$ cat src/rtl/seg_scan_controller_if.sv
// Host-side signal bundle for seg_scan_controller.
//   field_bin  : packed 7-bit binary fields, field k at [7k+6:7k], field 0 rightmost
//   load       : single-cycle capture request for field_bin
//   blink_mask : bit k blinks field k (live level)
//   err        : live level, forces 'E' on every digit
//   enable     : live level, 0 blanks the display and releases all anodes
//   busy       : conversion in progress, load ignored
//   an         : one-hot digit select
//   seg        : segments {g,f,e,d,c,b,a}
// master = host driving the display, slave = the controller.
interface seg_scan_controller_if #(
  parameter int unsigned NUM_DIGITS = 8
);
  localparam int unsigned NUM_FIELDS = NUM_DIGITS / 2;

  logic [7*NUM_FIELDS-1:0] field_bin;
  logic                    load;
  logic [NUM_FIELDS-1:0]   blink_mask;
  logic                    err;
  logic                    enable;
  logic                    busy;
  logic [NUM_DIGITS-1:0]   an;
  logic [6:0]              seg;

  modport master (
    output field_bin, load, blink_mask, err, enable,
    input  busy, an, seg
  );

  modport slave (
    input  field_bin, load, blink_mask, err, enable,
    output busy, an, seg
  );
endinterface

$ cat src/rtl/seg_scan_controller.sv
// Multiplexed 7-segment scan controller with binary-to-decimal field conversion.
// Ports:
//   clk : rising-edge clock
//   rst : synchronous, active-high reset
//   bus : seg_scan_controller_if slave modport (field_bin, load, blink_mask, err,
//         enable in; busy, an, seg out)
// A load captures all fields into a shadow register; one field per cycle is split
// into tens/ones digits into a pending buffer, and the whole buffer is copied to
// the displayed digits on the cycle busy falls so a partial frame is never shown.
module seg_scan_controller #(
  parameter int unsigned NUM_DIGITS = 8,
  parameter int unsigned SCAN_DIV   = 1000,
  parameter int unsigned BLINK_DIV  = 64,
  parameter bit          ACTIVE_LOW = 1'b1
) (
  input logic                  clk,
  input logic                  rst,
  seg_scan_controller_if.slave bus
);

  localparam int unsigned NumFields = NUM_DIGITS / 2;
  localparam int unsigned IdxW      = (NUM_DIGITS > 2) ? $clog2(NUM_DIGITS) : 1;
  localparam int unsigned FldW      = (NumFields > 1) ? $clog2(NumFields) : 1;
  localparam int unsigned DivW      = $clog2(SCAN_DIV);
  localparam int unsigned FrmW      = $clog2(BLINK_DIV + 1);

  localparam logic [DivW-1:0] DivMax  = DivW'(SCAN_DIV - 1);
  localparam logic [IdxW-1:0] IdxMax  = IdxW'(NUM_DIGITS - 1);
  localparam logic [FldW-1:0] FldLast = FldW'(NumFields - 1);
  localparam logic [FrmW-1:0] FrmMax  = FrmW'(BLINK_DIV - 1);

  // Internal digit codes: 0..9 decimal, plus dash and blank.
  localparam logic [3:0] CodeDash  = 4'd10;
  localparam logic [3:0] CodeBlank = 4'd15;

  // Active-low segment patterns {g,f,e,d,c,b,a}.
  localparam logic [6:0] SegBlank = 7'b1111111;
  localparam logic [6:0] SegErr   = 7'b0000110;

  localparam logic [NUM_DIGITS-1:0] AnIdle  = ACTIVE_LOW ? {NUM_DIGITS{1'b1}} : '0;
  localparam logic [6:0]            SegIdle = ACTIVE_LOW ? SegBlank : ~SegBlank;

  typedef enum logic [0:0] {StIdle, StConv} conv_state_e;

  conv_state_e state_q, state_d;
  logic [7*NumFields-1:0]       shadow_q, shadow_d;
  logic [FldW-1:0]              fld_q, fld_d;
  logic [NUM_DIGITS-1:0][3:0]   pend_q, pend_d;
  logic [NUM_DIGITS-1:0][3:0]   disp_q, disp_d;
  logic [DivW-1:0]              div_q, div_d;
  logic [IdxW-1:0]              idx_q, idx_d;
  logic [FrmW-1:0]              frame_q, frame_d;
  logic                         phase_q, phase_d;
  logic [NUM_DIGITS-1:0]        an_q, an_d;
  logic [6:0]                   seg_q, seg_d;

  logic [6:0] cur_val;
  logic [3:0] tens, ones;
  logic [3:0] cur_code;
  logic       cur_blink;
  logic [6:0] seg_al;
  logic [NUM_DIGITS-1:0] an_al;

  function automatic logic [6:0] decode_seg(input logic [3:0] code);
    logic [6:0] s;
    case (code)
      4'd0:    s = 7'b1000000;
      4'd1:    s = 7'b1111001;
      4'd2:    s = 7'b0100100;
      4'd3:    s = 7'b0110000;
      4'd4:    s = 7'b0011001;
      4'd5:    s = 7'b0010010;
      4'd6:    s = 7'b0000010;
      4'd7:    s = 7'b1111000;
      4'd8:    s = 7'b0000000;
      4'd9:    s = 7'b0010000;
      4'd10:   s = 7'b0111111;
      default: s = SegBlank;
    endcase
    return s;
  endfunction

  // Field currently being converted, split into tens/ones.
  always_comb begin
    cur_val = '0;
    for (int k = 0; k < NumFields; k++) begin
      if (fld_q == FldW'(k)) cur_val = shadow_q[7*k +: 7];
    end
    if (cur_val > 7'd99) begin
      tens = CodeDash;
      ones = CodeDash;
    end else begin
      tens = 4'(cur_val / 7'd10);
      ones = 4'(cur_val % 7'd10);
    end
  end

  // Conversion FSM.
  always_comb begin
    state_d  = state_q;
    shadow_d = shadow_q;
    fld_d    = fld_q;
    pend_d   = pend_q;
    disp_d   = disp_q;
    unique case (state_q)
      StIdle: begin
        if (bus.load) begin
          shadow_d = bus.field_bin;
          fld_d    = '0;
          state_d  = StConv;
        end
      end
      StConv: begin
        for (int k = 0; k < NumFields; k++) begin
          if (fld_q == FldW'(k)) begin
            pend_d[2*k]   = ones;
            pend_d[2*k+1] = tens;
          end
        end
        if (fld_q == FldLast) begin
          // Last field lands in the same cycle the whole frame is committed.
          disp_d  = pend_d;
          state_d = StIdle;
        end else begin
          fld_d = fld_q + 1'b1;
        end
      end
      default: state_d = StIdle;
    endcase
  end

  // Scan divider, digit index, frame counter and blink phase.
  always_comb begin
    div_d   = div_q + 1'b1;
    idx_d   = idx_q;
    frame_d = frame_q;
    phase_d = phase_q;
    if (div_q == DivMax) begin
      div_d = '0;
      if (idx_q == IdxMax) begin
        idx_d = '0;
        if (frame_q == FrmMax) begin
          frame_d = '0;
          phase_d = ~phase_q;
        end else begin
          frame_d = frame_q + 1'b1;
        end
      end else begin
        idx_d = idx_q + 1'b1;
      end
    end
  end

  // Output selection for the current digit, registered one cycle later.
  always_comb begin
    cur_code  = CodeBlank;
    cur_blink = 1'b0;
    for (int d = 0; d < NUM_DIGITS; d++) begin
      if (idx_q == IdxW'(d)) begin
        cur_code  = disp_q[d];
        cur_blink = bus.blink_mask[d/2];
      end
    end

    if (!bus.enable) begin
      seg_al = SegBlank;
    end else if (bus.err) begin
      seg_al = SegErr;
    end else if (phase_q && cur_blink) begin
      seg_al = SegBlank;
    end else begin
      seg_al = decode_seg(cur_code);
    end

    for (int d = 0; d < NUM_DIGITS; d++) begin
      an_al[d] = !(bus.enable && (idx_q == IdxW'(d)));
    end

    seg_d = ACTIVE_LOW ? seg_al : ~seg_al;
    an_d  = ACTIVE_LOW ? an_al : ~an_al;
  end

  always_ff @(posedge clk) begin
    if (rst) begin
      state_q  <= StIdle;
      shadow_q <= '0;
      fld_q    <= '0;
      pend_q   <= {NUM_DIGITS{CodeBlank}};
      disp_q   <= {NUM_DIGITS{CodeBlank}};
      div_q    <= '0;
      idx_q    <= '0;
      frame_q  <= '0;
      phase_q  <= 1'b0;
      an_q     <= AnIdle;
      seg_q    <= SegIdle;
    end else begin
      state_q  <= state_d;
      shadow_q <= shadow_d;
      fld_q    <= fld_d;
      pend_q   <= pend_d;
      disp_q   <= disp_d;
      div_q    <= div_d;
      idx_q    <= idx_d;
      frame_q  <= frame_d;
      phase_q  <= phase_d;
      an_q     <= an_d;
      seg_q    <= seg_d;
    end
  end

  assign bus.busy = (state_q == StConv);
  assign bus.an   = an_q;
  assign bus.seg  = seg_q;

endmodule

$ cat src/flat_wrapper.sv
// flat-port wrapper written by rule: the top's interface ports become plain ports
module seg_scan_controller_flat 
#(
  parameter int unsigned NUM_DIGITS = 8,
  parameter int unsigned SCAN_DIV   = 1000,
  parameter int unsigned BLINK_DIV  = 64,
  parameter bit          ACTIVE_LOW = 1'b1
)
  (clk, rst, bus_field_bin, bus_load, bus_blink_mask, bus_err, bus_enable, bus_busy, bus_an, bus_seg);
  seg_scan_controller_if #(.NUM_DIGITS(NUM_DIGITS)) bus_i ();
  input logic clk;
  input logic rst;
  input wire logic [$bits(bus_i.field_bin)-1:0] bus_field_bin;
  input wire logic [$bits(bus_i.load)-1:0] bus_load;
  input wire logic [$bits(bus_i.blink_mask)-1:0] bus_blink_mask;
  input wire logic [$bits(bus_i.err)-1:0] bus_err;
  input wire logic [$bits(bus_i.enable)-1:0] bus_enable;
  output wire logic [$bits(bus_i.busy)-1:0] bus_busy;
  output wire logic [$bits(bus_i.an)-1:0] bus_an;
  output wire logic [$bits(bus_i.seg)-1:0] bus_seg;
  assign bus_i.field_bin = bus_field_bin;
  assign bus_i.load = bus_load;
  assign bus_i.blink_mask = bus_blink_mask;
  assign bus_i.err = bus_err;
  assign bus_i.enable = bus_enable;
  assign bus_busy = bus_i.busy;
  assign bus_an = bus_i.an;
  assign bus_seg = bus_i.seg;
  seg_scan_controller #(.NUM_DIGITS(NUM_DIGITS), .SCAN_DIV(SCAN_DIV), .BLINK_DIV(BLINK_DIV), .ACTIVE_LOW(ACTIVE_LOW)) u_core (.clk(clk), .rst(rst), .bus(bus_i));
endmodule
$ cat config.mk
export PLATFORM = asap7
export DESIGN_NAME = seg_scan_controller_flat
export DESIGN_NICKNAME = d
export VERILOG_FILES = /design/src/rtl/seg_scan_controller_if.sv /design/src/rtl/seg_scan_controller.sv /design/src/flat_wrapper.sv
export SDC_FILE = /design/constraint.sdc
export NUM_CORES = 1
export LEC_CHECK = 0
export ABC_AREA = 1
export BUFFER_PORTS_ARGS = -buffer_cell BUFx2_ASAP7_75t_R
export CORE_MARGIN = 2
export CORE_UTILIZATION = 52
export CORNER = BC
export DETAILED_ROUTE_END_ITERATION = 8
export GPL_TIMING_DRIVEN = 0
export MAX_ROUTING_LAYER = M5
export PLACE_DENSITY = 0.83
export REMOVE_ABC_BUFFERS = 1
export SLEW_MARGIN = 20
export SYNTH_ARGS = -nofsm -noshare
export SYNTH_HDL_FRONTEND = slang
export SYNTH_SLANG_ARGS = --single-unit
$ cat constraint.sdc
# times in ps, capacitances in fF
create_clock -name clk -period 480 [get_ports clk]
set_clock_uncertainty 20 [all_clocks]
set_input_delay 96 -clock clk [delete_from_list [all_inputs] [get_ports clk]]
set_output_delay 96 -clock clk [all_outputs]
set_load 2 [all_outputs]
* Yosys cells after proc, flatten, opt, wreduce, memory -nomap -nowiden *
Memories as Yosys holds them, arrays and structs flattened.
Cells that the tools add are included.
W data, S select, Z words.

operators by class
  add/subtract/negate cells = 4
  div/mod/pow operators = 2
  order comparisons = 1
  equal/unequal tests = 14
  mux-type cells = 36
  bitwise gates (word level) = 3
  reductions and logical operators = 27

operators with widths
  cell                     number
  $mux W7                  7
  $mux W4                  10
  $mux W8                  4
  $eq A3 B3 Y1 const B     4
  $add A10 B1 Y10 const B  1
  $eq A10 B10 Y1 const B   1
  $mux W1                  10
  $logic_and A1 B1 Y1      9
  $logic_not A1 Y1         8
  $reduce_and A2 Y1        4
  $add A7 B1 Y7 const B    1
  $div A7 B4 Y7 const B    1
  $eq A7 B6 Y1 const B     1
  $gt A7 B7 Y1 const B     1
  $mod A7 B4 Y7 const B    1
  $eq A3 B2 Y1 const B     2
  $eq A2 B2 Y1 const B     2
  $mux W2                  2
  $ne A2 B2 Y1 const B     2
  $pmux W2 S2              1
  $reduce_or A2 Y1         2
  $reduce_or A4 Y1         1
  $add A3 B1 Y3 const B    1
  $eq A3 B1 Y1 const B     1
  other kinds (8)          10

storage, ports and cells
  register bits after elaboration = 131
  memory bits (read-only) = 112
  bits of input ports = 37
  output and inout port bits = 16
  logic and storage cells = 114
  memories kept = 1

memories
  memory            words  width  read ports  clocked after memory_dff  wr ports  RTL line                   source
  (name not given)  16     7      1           0                         0         seg_scan_controller.sv:66  case (code)

* Depth between registers and ports, before layout *
Gate-level depths: netlist of run 1.

  depth after elaboration = 12
  gate-level depth with buffers = 20
  gate-level depth less buffers = 19

* Least setup slack after synthesis of run 1 *
Ideal clock, no wire load.

  kind = reg-to-reg
  start = reg u_core.fld_q[0]
  end = reg u_core.disp_q[10] in the netlist's numbering
  arrival = 317.8 ps
  data required time = 446.0 ps
  slack = 128.2 ps
  stages on the path, launching flop included = 20
  buffers on the path = 2
  cells stage by stage = DFFHQNx1 > BUFx12f > BUFx12f > NOR3x1 > NOR2x2 > NAND2x2 > NAND2x2 > INVx2 > NOR2x1 > XOR2x2 > AOI21x1 > INVx2 > OAI21x1 > NAND2x1 > AOI21x1 > OAI21x1 > NAND2x2 > AOI21x1 > AOI21x1 > OAI21x1

on the way
  longest elaborated chain between the ends = 8
  elaborated cells between the ends (all ways) = 13

ends and longest elaborated chain
  what                                                  RTL line                                              source
  start, declared                                       seg_scan_controller.sv:47                             logic [FldW-1:0] fld_q, fld_d;
  start signal, assigned                                seg_scan_controller.sv:199                            fld_q <= fld_d;
  $logic_not A2 Y1                                      seg_scan_controller.sv:87                             if (fld_q == FldW'(k)) cur_val = shadow_q[7*k +: 7];
  $mux W7 (4 in series)                                 seg_scan_controller.sv:87
  $mod A7 B4 Y7 / $gt A7 B7 Y1 (equally long branches)  seg_scan_controller.sv:94, seg_scan_controller.sv:89
  $mux W4                                               seg_scan_controller.sv:89                             if (cur_val > 7'd99) begin
  $mux W8                                               seg_scan_controller.sv:115                            if (fld_q == FldW'(k)) begin
  end signal, assigned                                  seg_scan_controller.sv:189                            disp_q <= {NUM_DIGITS{CodeBlank}};
  end signal, assigned                                  seg_scan_controller.sv:201                            disp_q <= disp_d;
  end, declared                                         seg_scan_controller.sv:49                             logic [NUM_DIGITS-1:0][3:0] disp_q, disp_d;

Several ways; a longest one is shown, not always the timed one.
A chain may end at the register's enable or synchronous reset.

* Worst setup path after layout of run 1 *
  start = reg u_core.fld_q[0]
  end = reg u_core.pend_q[18] in the netlist's numbering

on the way
  longest elaborated chain between the ends = 8
  elaborated cells between the ends (all ways) = 12

ends and longest elaborated chain
  what                                                  RTL line                                              source
  $logic_not A2 Y1                                      seg_scan_controller.sv:87
  $mux W7 (4 in series)                                 seg_scan_controller.sv:87
  $mod A7 B4 Y7 / $gt A7 B7 Y1 (equally long branches)  seg_scan_controller.sv:94, seg_scan_controller.sv:89
  $mux W4                                               seg_scan_controller.sv:89
  $mux W8 (*)                                           seg_scan_controller.sv:115
  end signal, assigned                                  seg_scan_controller.sv:188                            pend_q <= {NUM_DIGITS{CodeBlank}};
  end signal, assigned                                  seg_scan_controller.sv:200                            pend_q <= pend_d;
  end, declared                                         seg_scan_controller.sv:48                             logic [NUM_DIGITS-1:0][3:0] pend_q, pend_d;

Mark *: on every way between the ends. The rest lies on a longest branch, timed or not.

==> results of run 1 <==
synthesized netlist by cell type, types with 2 or more instances:
cell / n / area, um^2
AND5x1: 2 / 0.233
NAND3x1: 9 / 1.44
NOR2x2: 9 / 1.31
DFFHQNx1: 123 / 35.9
NOR3x1: 9 / 1.44
AND3x1: 24 / 2.10
OR3x1: 3 / 0.262
INVx1: 108 / 4.72
INVx4: 3 / 0.262
AO22x1: 6 / 0.787
OA211x2: 8 / 0.933
AOI21x1: 34 / 3.97
NOR2x1: 59 / 5.16
OR4x1: 3 / 0.306
NAND2x2: 7 / 1.02
AOI211x1: 5 / 0.875
AO21x1: 50 / 4.37
NAND2x1: 51 / 4.46
AO221x1: 17 / 2.48
OA21x2: 90 / 9.19
AO32x1: 2 / 0.233
AND2x2: 21 / 1.84
INVx2: 3 / 0.175
OAI21x1: 59 / 6.88
BUFx2: 34 / 2.48
BUFx12f: 3 / 0.787
state kept, by name, indices dropped and copies added, names as in the netlist:
signal / count
u_core.bus.an: 8
u_core.phase_q: 1
u_core.fld_q: 2
u_core.bus.seg: 7
u_core.bus.busy: 1
u_core.shadow_q: 28
u_core.disp_q: 32
u_core.idx_q: 3
u_core.frame_q: 7
u_core.pend_q: 24
u_core.div_q: 10
metrics by stage:
step	TNS (ps)	cells
6_report	0	901
5_1_grt	0	901
4_1_cts	0	899
3_5_place_dp	-2.09	867
3_3_place_gp	-24.9	866
2_1_floorplan	0	716
power groups by stage:
stage,Sequential [uW],Combinational [uW],Clock (uW)
6_report,426,210,649
2_1_floorplan,436,179,0
3_5_place_dp,438,207,0
3_3_place_gp,437,208,0
5_1_grt,427,218,663
4_1_cts,426,207,651
layer usage:
| metal | GRT usage, % | wire length, um | vias up |
|---|---|---|---|
| M7 | - | 0 | - |
| M6 | - | 0 | 0 |
| M5 | 1.46 | 28 | 0 |
| M4 | 2.38 | 113 | 30 |
| M3 | 13.5 | 825 | 222 |
| M2 | 15.1 | 699 | 3334 |
| M1 | - | - | 2589 |
area by class of cell:
cell class / instances / area, um^2
multi-input cells: 478 / 50.7
flip-flops and latches: 123 / 35.9
well taps: 98 / 2.86
inverters: 115 / 5.29
clock inverters: 3 / 0.306
clock buffers: 29 / 7.68
repair buffers: 55 / 4.58
fillers: 833 / 70.6
path summary, 6_finish.rpt:
path	to	slack (ps)	cells after the start
min reg2reg	u_core.disp_q[27]	15	1
max reg2reg	u_core.pend_q[18]	27	18
min	u_core.disp_q[27]	15	1
max	u_core.pend_q[18]	27	18
cell families (layout without fill, tap and decap cells):
kind of cell / count (synthesis) / count (layout)
and+or+nand+nor: 201 / 201
DFF: 123 / 123
buffers and inverters: 154 / 202
xor gates and xnor gates: 3 / 3
AOI/OAI and AO/OA: 274 / 274
==> flow_summary.json, run 1 <==
{
  "status": "finished, final reports clean",
  "switching_share_pct": 25.3,
  "critPathSlowestCell": "DFFHQNx2",
  "vias": 6175,
  "area_growth_pct": 12.6,
  "clkTransAtPathRegs_ps": 11,
  "maxCapViolCount": 0,
  "place_area_um2": 98.8,
  "postCtsSetupRepairBufs": 0,
  "ios": 53,
  "cts_root_buf": "BUFx4",
  "clockPowerShare_pct": 50.5,
  "post_cts_resized": 2,
  "start_util_pct": 53.6,
  "slew_headroom_pct": 46.4,
  "setup_viol": 0,
  "yosys.area_share.simple_pct": 21.0,
  "grt_pass1_wl_mm": 2.70,
  "path_buf_inv": 4,
  "end_kind": "flop",
  "synth-async-reset-ratio_pct": 0,
  "drc": 0,
  "gr-total-overflow": 0,
  "ant_nets": 0,
  "synth_compound_area_share_pct": 31.6,
  "path_cells": "INVx6 > NOR2x2 > INVx4 > OAI21x1 > AOI21x1 > INVx4 > OAI21x1 > NAND2x1 > AND2x2 > INVx2 > OAI21x1 > NAND2x1 > AOI21x1 > OAI21x1 > NAND2x2 > AOI21x1 > AOI21x1 > OAI21x1",
  "drtPass1Iterations": 4,
  "combPwrFrac_pct": 16.3,
  "tightest_slew_ps": 172,
  "clock_latency_ps": 63,
  "yosysUniqueCellTypes": 39,
  "synthAdderAreaFrac_pct": 0,
  "path_delay_family": "compound AO/OA/AOI/OAI gates",
  "syn_area_um2": 95.3,
  "synth_xor_area_share_pct": 0.520,
  "track_usage_pct": 8.70,
  "fmax_mhz": 2210,
  "synth_seq_area_share_pct": 37.6,
  "path_max_fanout": 15,
  "routabilityCongestion": 0.612,
  "hold_viol": 0,
  "nets": 827,
  "wire_per_inst_um": 1.85,
  "layout_commonest_cell": "DFFHQNx1",
  "ctsHoldBuffers": 0,
  "p_leak_uw": 0.0682,
  "rows": 49,
  "slowest_delay_ps": 80,
  "cts_tree": "built",
  "wirelength_mm": 1.67,
  "ys.flop_type": "DFFHQNx1",
  "r2r-start": "u_core.fld_q[0]",
  "finalCritPeriodShare_pct": 94.3,
  "min_from": "u_core.disp_q[27]",
  "cp.arrival_ps": 480,
  "cp.required_ps": 507,
  "chipHeight_um": 17.5,
  "cts_buffers": 17,
  "min_period_ps": 453,
  "grt_pass1_vias": 5779,
  "power_frac_seq_pct": 33.2,
  "p_int_uw": 959,
  "synth-seq-cells": 123,
  "layout-drive-gt1-share_pct": 29.5,
  "grt_max_degree": 43,
  "power.density_nw_per_um2": 12000,
  "switching_power_uw": 325,
  "dieArea_um2": 308,
  "clock_path_buffers": 2,
  "synth_warnings": 1,
  "cpMostUsedCell": "OAI21x1",
  "via_per_inst": 6.85,
  "coreArea_um2": 178,
  "crit_type": "flop to flop",
  "setup_slack_ps": 27.4,
  "hp-class": "flop to flop",
  "slew_violations": 0,
  "whs_ps": 14.8,
  "final_core_util_pct": 60.3,
  "syn_avg_cell_area_um2": 0.126,
  "die_w_um": 17.5,
  "ir_drop_uv": 4340,
  "worstSetupStartpointType": "flop",
  "port-buffer-count": 52,
  "rsz0062_at_grt": "false",
  "total_power_uw": 1280,
  "synthCells": 755,
  "final_cell_mix": "DFFHQNx1 (121), INVx1 (107), OA21x2 (90), NOR2x1 (59), OAI21x1 (59)",
  "dp_slack_ps": -0.746,
  "antennaDiodeCount": 0,
  "crit_start": "u_core.fld_q[0]",
  "synth_comb_area_leader": "compound AO/OA/AOI/OAI gates",
  "drt-initial-drc-count": 142,
  "post-dp-hpwl_mm": 1.17,
  "cts_sinks": 123,
  "fin_area_um2": 107,
  "cts.htree.levels": 4
}
(Power assumes the default switching activity.)
==> run 2, diff against run 1 <==
--- a/config.mk
+++ b/config.mk
@@ -14,7 +14,9 @@
 export GPL_TIMING_DRIVEN = 0
 export MAX_ROUTING_LAYER = M5
 export PLACE_DENSITY = 0.83
+export RECOVER_POWER = 100
 export REMOVE_ABC_BUFFERS = 1
+export SETUP_SLACK_MARGIN = 40.0
 export SLEW_MARGIN = 20
 export SYNTH_ARGS = -nofsm -noshare
 export SYNTH_HDL_FRONTEND = slang
==> run 2 against run 1 <==
Compared with the run above:
- maximum frequency increased by 3.2%
- sequential cell count unchanged
- critical path depth unchanged
- total power decreased by 0.17%
- core utilization increased by 0.27 points
==> flow_summary.json, run 2 (same netlist as run 1, synthesis figures left out) <==
{
  "status": "finished, final reports clean",
  "p_leak_uw": 0.0694,
  "cts_sinks": 123,
  "cts.htree.levels": 4,
  "worstSetupStartpointType": "flop",
  "maxCapViolCount": 0,
  "dp.cells": 867,
  "ios": 53,
  "port-buffer-count": 52,
  "cp.required_ps": 507,
  "ant_nets": 0,
  "finalCritPeriodShare_pct": 91.4,
  "grt_pass1_wl_mm": 2.72,
  "grt_max_degree": 43,
  "slew_headroom_pct": 46.0,
  "cpMostUsedCell": "OAI21x1",
  "wirelength_m2_um": 702,
  "ctsHoldBuffers": 0,
  "final_cell_mix": "DFFHQNx1 (122), INVx1 (107), OA21x2 (90), NOR2x1 (60), OAI21x1 (59)",
  "die_w_um": 17.5,
  "rsz0062_at_grt": "false",
  "routabilityCongestion": 0.612,
  "final_core_util_pct": 60.6,
  "path_delay_family": "compound AO/OA/AOI/OAI gates",
  "cts_buffers": 17,
  "slowest_delay_ps": 67,
  "track_usage_pct": 8.77,
  "layout-drive-gt1-share_pct": 30.1,
  "grt_pass1_vias": 5792,
  "drc": 0,
  "ir_drop_uv": 4020,
  "path_buf_inv": 4,
  "vias": 6251,
  "path_max_fanout": 12,
  "cp.arrival_ps": 466,
  "total_power_uw": 1280,
  "power.density_nw_per_um2": 11900,
  "coreArea_um2": 178,
  "drt-initial-drc-count": 110,
  "clkTransAtPathRegs_ps": 11,
  "clock_path_buffers": 2,
  "dieArea_um2": 308,
  "cts_root_buf": "BUFx4",
  "fin_area_um2": 108,
  "layout_commonest_cell": "DFFHQNx1",
  "tightest_slew_ps": 173,
  "wirelength_mm": 1.71,
  "m3RoutedLength_um": 840,
  "top_layer_used": "M5",
  "regMostFlops": "u_core.disp_q",
  "end_kind": "flop",
  "critPathSlowestCell": "DFFHQNx1",
  "nets": 840,
  "setup_viol": 0,
  "final_cells": 914,
  "cts_tree": "built",
  "start_util_pct": 53.6,
  "fmax_mhz": 2280,
  "min_period_ps": 438,
  "via_per_inst": 6.84,
  "gr-total-overflow": 0,
  "rows": 49,
  "slew_violations": 0,
  "setup_tns_ps": 0,
  "largest_reg_flops": 32,
  "hold_viol": 0,
  "area_growth_pct": 13.1,
  "path_cells": "INVx6 > NOR2x2 > INVx4 > OAI21x1 > AOI21x1 > INVx4 > OAI21x1 > NAND2x1 > AND2x2 > INVx2 > OAI21x1 > NAND2x1 > AOI21x1 > OAI21x1 > NAND2x1 > AOI21x1 > AOI21x1 > OAI21x1",
  "crit_type": "flop to flop",
  "place_area_um2": 98.8,
  "drtPass1Iterations": 4,
  "clock_latency_ps": 63,
  "route.m4.wl_um": 132,
  "nFillCells": 826,
  "post-dp-hpwl_mm": 1.17,
  "hp-class": "flop to flop",
  "chipHeight_um": 17.5,
  "antennaDiodeCount": 0,
  "wire_per_inst_um": 1.87,
  "reg_top3": "u_core.disp_q: 32 flops, u_core.shadow_q: 28 flops, u_core.pend_q: 24 flops"
}
[run 2: stage by stage]
| stage | hold slack (ps) | setup WS [ps] |
|---|---|---|
| 3_5_place_dp | 14.8 | -0.746 |
| 4_1_cts | 15.1 | 45.3 |
| 5_1_grt | 16.9 | 27.7 |
| 3_3_place_gp | 14.3 | -8.53 |
| 6_report | 14.8 | 41.5 |
| 2_1_floorplan | 12.9 | 41.7 |
[run 2: final cells by class]
cell class | count | area (um^2) | share of cell area [%]
flip-flops and latches | 123 | 35.9 | 33.3
well taps | 98 | 2.86 | 2.65
inverters | 115 | 5.29 | 4.91
clock inverters | 3 | 0.306 | 0.284
multi-input cells | 479 | 50.7 | 47.0
clock buffers | 29 | 7.68 | 7.13
repair buffers | 67 | 5.09 | 4.72
[run 2: timing repair]
item                                    in CTS  in global routing
pin swaps                                    1                  0
resized for setup                            5                  0
gates cloned                                 1                  0
setup buffers                                3                 11
endpoints found under the setup margin      47                 10
[run 2: where the power goes]
group,internal [uW],switching (uW)
registers,409,14.7
logic,79.1,130
clock network,469,180
total,958,324
[run 2: path summary, 6_finish.rpt]
check | startpoint | to | slack [ps] | cells after the start
setup / recovery | u_core.fld_q[0] | u_core.pend_q[18] | 42 | 18
hold / removal | u_core.disp_q[27] | u_core.disp_q[27] | 15 | 1
setup reg to reg | u_core.fld_q[0] | u_core.pend_q[18] | 42 | 18
hold reg to reg | u_core.disp_q[27] | u_core.disp_q[27] | 15 | 1
[run 2: metal layers]
layer	up-vias	track usage (%)
M7	-	-
M6	0	-
M5	0	1.50
M4	39	2.39
M3	281	13.5
M2	3315	15.3
M1	2616	-
==> run 3, diff against run 2 <==
--- a/config.mk
+++ b/config.mk
@@ -14,7 +14,6 @@
 export GPL_TIMING_DRIVEN = 0
 export MAX_ROUTING_LAYER = M5
 export PLACE_DENSITY = 0.83
-export RECOVER_POWER = 100
 export REMOVE_ABC_BUFFERS = 1
 export SETUP_SLACK_MARGIN = 40.0
 export SLEW_MARGIN = 20
==> run 3 against run 2 <==
Compared with the run above:
- core utilization increased by 0.23 points
- first-iteration DRC count decreased by 0.91%
- largest cell class unchanged
- die area is the same
- critical path type unchanged
- sequential cell count unchanged
- routed wire length increased by 0.12%
- non-clock buffer count is the same
- sequential share of layout area decreased by 0.099 points
- worst setup slack improved by 12 ps
- sequential power barely moved
- final area is 0.38% higher
- critical path depth fell by 14
==> flow_summary.json, run 3 (same netlist as run 1, synthesis figures left out) <==
{
  "status": "finished, final reports clean",
  "p_leak_uw": 0.0699,
  "post-dp-hpwl_mm": 1.17,
  "wirelength_m2_um": 717,
  "dp.cells": 867,
  "m3RoutedLength_um": 838,
  "finalCritPeriodShare_pct": 88.9,
  "port-buffer-count": 52,
  "wire_per_inst_um": 1.87,
  "ant_nets": 0,
  "end_kind": "flop",
  "vias": 6258,
  "slew_violations": 0,
  "track_usage_pct": 8.77,
  "power_frac_seq_pct": 33.0,
  "reg_top3": "u_core.disp_q: 32 flops, u_core.shadow_q: 28 flops, u_core.pend_q: 24 flops",
  "grt_pass1_wl_mm": 2.72,
  "start_util_pct": 53.6,
  "clock_path_buffers": 2,
  "grt_pass1_vias": 5792,
  "worstSetupStartpointType": "flop",
  "via_per_inst": 6.85,
  "routabilityCongestion": 0.612,
  "tightest_slew_ps": 174,
  "final_cell_mix": "DFFHQNx1 (121), INVx1 (106), OA21x2 (90), NOR2x1 (60), OAI21x1 (59)",
  "slew_headroom_pct": 45.5,
  "cts.htree.levels": 4,
  "chipHeight_um": 17.5,
  "largest_reg_flops": 32,
  "antennaDiodeCount": 0,
  "drt-initial-drc-count": 109,
  "dieArea_um2": 308,
  "drc": 0,
  "wirelength_mm": 1.71,
  "cts_tree": "built",
  "clkTransAtPathRegs_ps": 11,
  "min_period_ps": 426,
  "fin_area_um2": 108,
  "p_int_uw": 959,
  "combPwrFrac_pct": 16.5,
  "cts_sinks": 123,
  "cts_buffers": 17,
  "switching_share_pct": 25.4,
  "final_cells": 914,
  "coreArea_um2": 178,
  "switching_power_uw": 326,
  "clock_latency_ps": 63,
  "grt_max_degree": 43,
  "rows": 49,
  "rsz0062_at_grt": "false",
  "maxCapViolCount": 0,
  "clockPowerShare_pct": 50.5,
  "area_growth_pct": 13.5,
  "route.m4.wl_um": 122,
  "regMostFlops": "u_core.disp_q",
  "path_max_fanout": 35,
  "cp.arrival_ps": 458,
  "gr-total-overflow": 0,
  "die_w_um": 17.5,
  "layout-drive-gt1-share_pct": 30.6,
  "layout_commonest_cell": "DFFHQNx1",
  "power.density_nw_per_um2": 11900,
  "place_area_um2": 98.8,
  "setup_viol": 0,
  "fmax_mhz": 2340,
  "hp-class": "flop to flop",
  "cts_root_buf": "BUFx4",
  "ir_drop_uv": 4020,
  "ios": 53,
  "drtPass1Iterations": 4,
  "cp.required_ps": 511,
  "crit_type": "flop to flop",
  "nets": 840,
  "hold_viol": 0
}
run 3: cell types whose count changed in the layout (fill, tap and decap cells not counted):
| cell | delta |
|---|---|
| NAND2x1 | -2 |
| NAND2x2 | +2 |
| BUFx16f | +1 |
| BUFx2 | -1 |
| DFFHQNx1 | -1 |
| DFFHQNx3 | +1 |
| INVx1 | -1 |
| INVx2 | +1 |
run 3: final timing paths:
check	from	endpoint	slack, ps	cells past startpoint
setup / recovery	u_core.bus.busy	u_core.disp_q[0]	54	4
hold / removal	u_core.disp_q[27]	u_core.disp_q[27]	15	1
setup reg to reg	u_core.bus.busy	u_core.disp_q[0]	54	4
hold reg to reg	u_core.disp_q[27]	u_core.disp_q[27]	15	1
run 3: stage by stage:
stage	util (%)	hold WS (ps)	TNS (ps)	power, uW	worst slack, ps
global placement	55.4	14.3	-24.9	645	-8.53
finish	60.8	14.8	0	1290	53.5
global route	60.8	16.9	0	1310	40.7
floorplan	-	12.9	0	615	41.7
detailed placement	55.6	14.8	-2.09	644	-0.746
CTS	60.3	15.1	0	1290	45.3
run 3: area by class of cell:
cell class | count | area, um^2
Inverter | 115 | 5.31
Multi-Input combinational cell | 479 | 50.8
Clock buffer | 29 | 7.68
Fill cell | 820 | 69.7
Clock inverter | 3 | 0.306
Sequential cell | 123 | 35.9
Tap cell | 98 | 2.86
Timing Repair Buffer | 67 | 5.34
run 3: power groups by stage:
stage	clock, uW	sequential [uW]	combinational, uW
global route	663	425	221
detailed placement	0	438	207
floorplan	0	436	179
global placement	0	437	208
CTS	651	425	210
finish	649	424	212
run 3: worst max-delay path, stage by stage (launching register included):
cell and delay [ps]:
DFFHQNx1 101, INVx2 76, AND2x2 61, INVx1 86, AO221x1 40
run 3: repair_timing:
| item | 4_1_cts | 5_1_grt |
|---|---|---|
| setup buffers | 3 | 11 |
| gates resized for setup | 5 | 0 |
| gates cloned | 1 | 0 |
| setup endpoints to repair | 47 | 10 |
| pin swaps | 1 | 0 |
| hold buffers | 0 | 0 |
run 3: per-layer routing:
layer / global-route usage [%] / part of all wire, %
M2: 15.3 / 42
M3: 13.5 / 49
M4: 2.39 / 7.1
M5: 1.50 / 1.8
M6: - / 0
M7: - / 0
